===== config.mk =====
export PLATFORM = asap7
export DESIGN_NAME = clock_divider
export DESIGN_NICKNAME = d
export VERILOG_FILES = /design/src/rtl/clock_divider.sv
export SDC_FILE = /design/constraint.sdc
export NUM_CORES = 1
export LEC_CHECK = 0
export BUFFER_PORTS_ARGS = -buffer_cell BUFx2_ASAP7_75t_R
export CAP_MARGIN = 20
export CELL_PAD_IN_SITES_DETAIL_PLACEMENT = 1
export CELL_PAD_IN_SITES_GLOBAL_PLACEMENT = 1
export CORE_MARGIN = 1.5
export CORE_UTILIZATION = 32
export CORNER = WC
export DETAILED_ROUTE_END_ITERATION = 8
export PLACE_DENSITY_LB_ADDON = 0.1
export SLEW_MARGIN = 20
export SYNTH_ARGS = -nofsm -noshare
export SYNTH_HDL_FRONTEND = slang
export SYNTH_SLANG_ARGS = --single-unit

===== constraint.sdc =====
# times in ps, capacitances in fF
create_clock -name clk -period 720 [get_ports clk]
set_input_delay 36 -clock clk [delete_from_list [all_inputs] [get_ports clk]]
set_output_delay 36 -clock clk [all_outputs]
set_load 0.5 [all_outputs]

===== src/rtl/clock_divider.sv =====
`timescale 1ns/1ps
// -----------------------------------------------------------------------------
// clock_divider
//
// Integer clock divider. It produces a free-running square wave clk_N with a
// period of N input clocks and 50% duty cycle, for both even and odd N.
//
// Parameters:
//   N      division ratio (output period in clk cycles), integer >= 1.
//          N = 0 is rejected at elaboration.
//
// Ports:
//   clk    input clock. All state advances on its rising edge, except one
//          falling-edge register that exists only for odd N >= 3.
//   rst_n  asynchronous active-low reset. clk_N is held at 0 while it is low.
//   clk_N  divided clock. It is registered for N > 1 and is clk gated with
//          rst_n for N = 1. Treat it as a generated clock downstream.
//   tick   (only when CLK_DIV_TICK_EN is defined) one-clk-wide enable pulse,
//          registered on posedge clk, high in the cycle where the counter
//          has just wrapped to 0. It lets synchronous logic use a clock
//          enable instead of clk_N. For N = 1 it is constantly 1 after reset.
//
// Optional feature macro: CLK_DIV_TICK_EN (adds the tick port and its logic).
// -----------------------------------------------------------------------------
module clock_divider #(
  parameter int N = 10000
) (
  input  logic clk,
  input  logic rst_n,
  output logic clk_N
`ifdef CLK_DIV_TICK_EN
  ,
  output logic tick
`endif
);

  // Counter width: enough bits to hold N-1, never less than one bit.
  localparam int CNT_W = (N > 1) ? $clog2(N) : 1;

  if (N < 1) begin : g_bad_n
    $error("clock_divider: N must be at least 1");
  end

  if (N == 1) begin : g_pass
    // Divide-by-one: the only case with a combinational path from clk.
    // Gating with rst_n keeps the output low during reset.
    assign clk_N = clk & rst_n;

`ifdef CLK_DIV_TICK_EN
    logic tick_r;

    // Enable is permanently asserted once out of reset.
    always_ff @(posedge clk or negedge rst_n) begin
      if (!rst_n) begin
        tick_r <= 1'b0;
      end else begin
        tick_r <= 1'b1;
      end
    end

    assign tick = tick_r;
`endif
  end else begin : g_div
    // Last count before wrapping, and the count at which the output goes high.
    // (N+1)/2 equals N/2 for even N, so one expression covers both parities.
    localparam logic [CNT_W-1:0] LAST_C = CNT_W'(N - 1);
    localparam logic [CNT_W-1:0] HALF_C = CNT_W'((N + 1) / 2);

    logic [CNT_W-1:0] cnt_r;
    logic [CNT_W-1:0] next_cnt_s;
    logic             p_r;

    // Next counter value: wrap to zero after N-1 with no idle cycle.
    always_comb begin
      next_cnt_s = {CNT_W{1'b0}};
      if (cnt_r == LAST_C) begin
        next_cnt_s = {CNT_W{1'b0}};
      end else begin
        next_cnt_s = cnt_r + CNT_W'(1);
      end
    end

    // Period counter and the rising-edge half of the output waveform.
    // p_r is high while the count sits in the upper half of the period.
    always_ff @(posedge clk or negedge rst_n) begin
      if (!rst_n) begin
        cnt_r <= {CNT_W{1'b0}};
        p_r   <= 1'b0;
      end else begin
        cnt_r <= next_cnt_s;
        p_r   <= (next_cnt_s >= HALF_C);
      end
    end

    if ((N % 2) == 1) begin : g_odd
      // For odd N the high phase must be N/2 clk periods (a half-cycle
      // fraction). q_r is p_r delayed by half a clk period; ORing the two
      // stretches the high phase by half a cycle. q_r only rises while p_r
      // is already high and p_r only falls while q_r is still high, so the
      // OR never sees two simultaneous transitions and cannot glitch.
      logic q_r;

      // Half-cycle delayed copy of p_r, captured on the falling clk edge.
      always_ff @(negedge clk or negedge rst_n) begin
        if (!rst_n) begin
          q_r <= 1'b0;
        end else begin
          q_r <= p_r;
        end
      end

      assign clk_N = p_r | q_r;
    end else begin : g_even
      assign clk_N = p_r;
    end

`ifdef CLK_DIV_TICK_EN
    logic tick_r;

    // One-cycle enable in the cycle where the counter has just wrapped to 0.
    always_ff @(posedge clk or negedge rst_n) begin
      if (!rst_n) begin
        tick_r <= 1'b0;
      end else begin
        tick_r <= (next_cnt_s == {CNT_W{1'b0}});
      end
    end

    assign tick = tick_r;
`endif
  end

endmodule


# Word-level counts from Yosys, hierarchy flattened
# Cells that the tools add are included.
# Widths: inputs -> output; s select.
# op_classes
magnitude_cmp	1
addsub	1
n_eq_ne	1
mux	1
# op_table
op	n
$add 14x1->14 const B	1
$eq 14x14->1 const B	1
$ge 14x13->1 const B	1
$mux 14	1
# word_totals
out_inout_bits	1
register_bits	15
elab_cells	6
input_bits	2

# Depth between registers and ports, before layout
# depth
depth_word	3
depth_mapped	7
mapped_depth_nobuf	6

# Least setup slack after synthesis
# No wires, ideal clock.
# synth_timing
path_kind	reg2reg
from	register g_div.cnt_r[0]
to	register g_div.p_r (netlist: clk_N)
required_time_ps	686.2
synth_period_minus_slack_ps	491.7
path_buffers	1
path_slack_ps	228.3
t_arrival_ps	457.9
path_stages_with_launch	8
cell_sequence	DFFASRHQNx1 > OR4x1 > BUFx6f > OR4x2 > OR4x1 > XOR2x2 > AND2x4 > AO21x2
# synth_via
elab_chain_cells	3
word_cells_on_any_way	4
# synth_rtl
element	line_no	source
start, declared	69	logic [CNT_W-1:0] cnt_r;
start signal, assigned	87	cnt_r <= {CNT_W{1'b0}};
start signal, assigned	90	cnt_r <= next_cnt_s;
$add 14x1->14 / $eq 14x14->1 (equally long branches)	79, 76	
$mux 14 (*)	76	if (cnt_r == LAST_C) begin
via g_div.next_cnt_s[13]	70	logic [CNT_W-1:0] next_cnt_s;
$ge 14x13->1 (*)	91	p_r <= (next_cnt_s >= HALF_C);
end signal, assigned	91	
end, declared	71	logic p_r;
# Mark *: on every way through the listed nets, which the timed path passes. The rest lies on a longest branch.

# Worst setup path in the final report
# Ends and elaborated chain as after synthesis.

==> impl_metrics.ini <==
[status]
outcome = finished clean

[sta]
skew_ps = 4.737
rsz0062_at_grt = no
slew_headroom_pct = 69.57
layout_min_cycle_time_ps = 518.3
tightest_slew_ps = 97.38
timing.final.crit_share_pct = 71.99
slew_violations = 0
finalSetupViolations = 0
finalHoldViolCount = 0
fin_tns_setup_ps = 0
fin_hold_ws_ps = 21.07
fmax_mhz = 1929

[worst_setup_path]
reg2reg_from = g_div.cnt_r[0]
critPathLaunch = g_div.cnt_r[0]
cp_data_required_time_ps = 755
endpoint_kind = register
critPathKind = reg2reg
worstPathArrival_ps = 553
startpoint_type = register
crit_fanout = 8

[detailed_routing]
viasPerCell = 4.744
wl_per_cell_um = 1.217
drt-total-wl_um = 157
drt_iter0_markers = 12
m4_length_um = 7
m3_wirelength_um = 73
vias = 612
drt_pass1_iterations = 2
wl_m2_um = 73
drc = 0
top_layer_used = M5
drtAntennaViolNets = 0

[final_layout]
final_cells = 129
syn_to_final_growth_pct = 21.03
drive_above_1_share_pct = 29.89
fin_nets = 90
antennaDiodeCount = 0

[yosys]
synth_top_area_cell = DFFASRHQNx1
synth_area_um2 = 10.82
synthTopCellsByArea = DFFASRHQNx1, XOR2x2, NAND2x1
ys_seq_area_share_pct = 52.56
synth_cell_types = 23
synth_warnings = 1
synth_top_area_share_pct = 52.56
syn-instance-count = 66
ys_ff_latch = 15
post-synth-top-count-cell = DFFASRHQNx1
async_flop_share_pct = 100.0
synth_common_cells = DFFASRHQNx1, INVx1, NAND2x1
avgSynthCellArea_um2 = 0.1639
synth_ff_type = DFFASRHQNx1

[floorplan]
fp.dieH_um = 8.814
coreArea_um2 = 32.76
die-area_um2 = 77.69
initial_core_util_pct = 33.02
die_w_um = 8.814
ios = 3
placementRows = 21

[clock_network]
clkTransAtPathRegs_ps = 39
htree_num_levels = 1
cts_resized = 0
cts_tree = built
cts.path.max_buffers = 2
worstSkewPairLatency_ps = 62
numCtsBuffers = 3
cts_root_buffer = BUFx2
cts_sinks = 15

[grt]
grt_max_degree = 16
grt_pass1_wl_um = 259
overflow = 0
grt_util_all_layers_pct = 2.678
grt_pass1_vias = 566

[min_path]
hold_path.class = in2async

[power]
power.density_nw_per_um2 = 1751
leakagePower_uw = 0.1299
ir_drop_mv = 1.333

[placement]
port_buffers = 2
dp_cells = 123
gp_congestion = 0.4582
place_hpwl_um = 116.6

[flow_run]
max-cap-violations = 0
[stage by stage]
stage | total power [uW] | worst slack (ps) | utilization, % | area (um^2)
global placement | 13.05 | 211.2 | 38.63 | 12.66
finish | 22.92 | 201.7 | 39.96 | 13.09
floorplan | 12.63 | 228.3 | - | 11.43
detailed placement | 13.06 | 208.7 | 38.63 | 12.66
global route | 23.95 | 189.6 | 39.96 | 13.09
CTS | 23.35 | 200.4 | 39.96 | 13.09
[state kept, by name, indices dropped and copies added, names as in the netlist]
signal and count:
g_div.cnt_r 14, clk_N 1
[critical path: stages (launching register included)]
cell	delay (ps)
DFFASRHQNx1	123
OR4x1	101
OR4x2	96
OR4x1	67
XOR2x2	53
AND2x4	27
AO21x2	22
[layer usage]
metal	track usage, %	up-vias
M5	0.5972	0
M2	6.461	346
M6	0	0
M3	4.465	12
M1	-	250
M7	0	-
M4	1.742	4
[power breakdown]
group          switching (uW)  internal [uW]  total [uW]  leakage [uW]
logic                   0.820          0.167        1.08        0.0951
registers                   0           11.7        11.7        0.0310
clock network            5.71           4.38        10.1       0.00377
[layout make-up]
type	instances	area, um^2
Timing Repair Buffer	4	0.2916
Sequential cell	15	5.686
Tie cell	15	0.6561
Tap cell	42	1.225
Inverter	7	0.3062
Fill cell	198	19.67
Clock buffer	4	0.2916
Multi-Input combinational cell	42	4.636
[cells by family (layout without fill, tap and decap cells)]
family,Yosys count,in the layout,share of synthesized area (%)
flops,15,15,52.56
compound gates,7,7,7.412
xor+xnor,7,7,10.38
other cells,1,15,0.4043
simple gates,28,28,25.07
buf+inv,8,15,4.178
[placed cells by master (no fill, tap or decap), drive strengths merged, types with 4 or more instances in the layout]
cell,n
BUF,8
XOR2,4
TIEHI,15
NAND2,6
OR4,4
AND3,4
INV,7
OR3,4
AND2,5
DFFASRHQN,15
[timing repair]
item	4_1_cts	5_1_grt
hold buffers	2	0
hold endpoints to repair	15	0
setup buffers	0	0
[path summary, 6_finish.rpt]
| path | endpoint | slack [ps] | cells past startpoint |
|---|---|---|---|
| worst max-delay path | clk_N | 202 | 6 |
| worst min-delay path | g_div.cnt_r[11] | 21 | 3 |
| worst max register to register | clk_N | 202 | 6 |
| worst min register to register | g_div.cnt_r[0] | 94 | 0 |
| max in group asynchronous | g_div.cnt_r[0] | 667 | 3 |
| min in group clk | g_div.cnt_r[0] | 94 | 0 |
(Power assumes the default switching activity.)
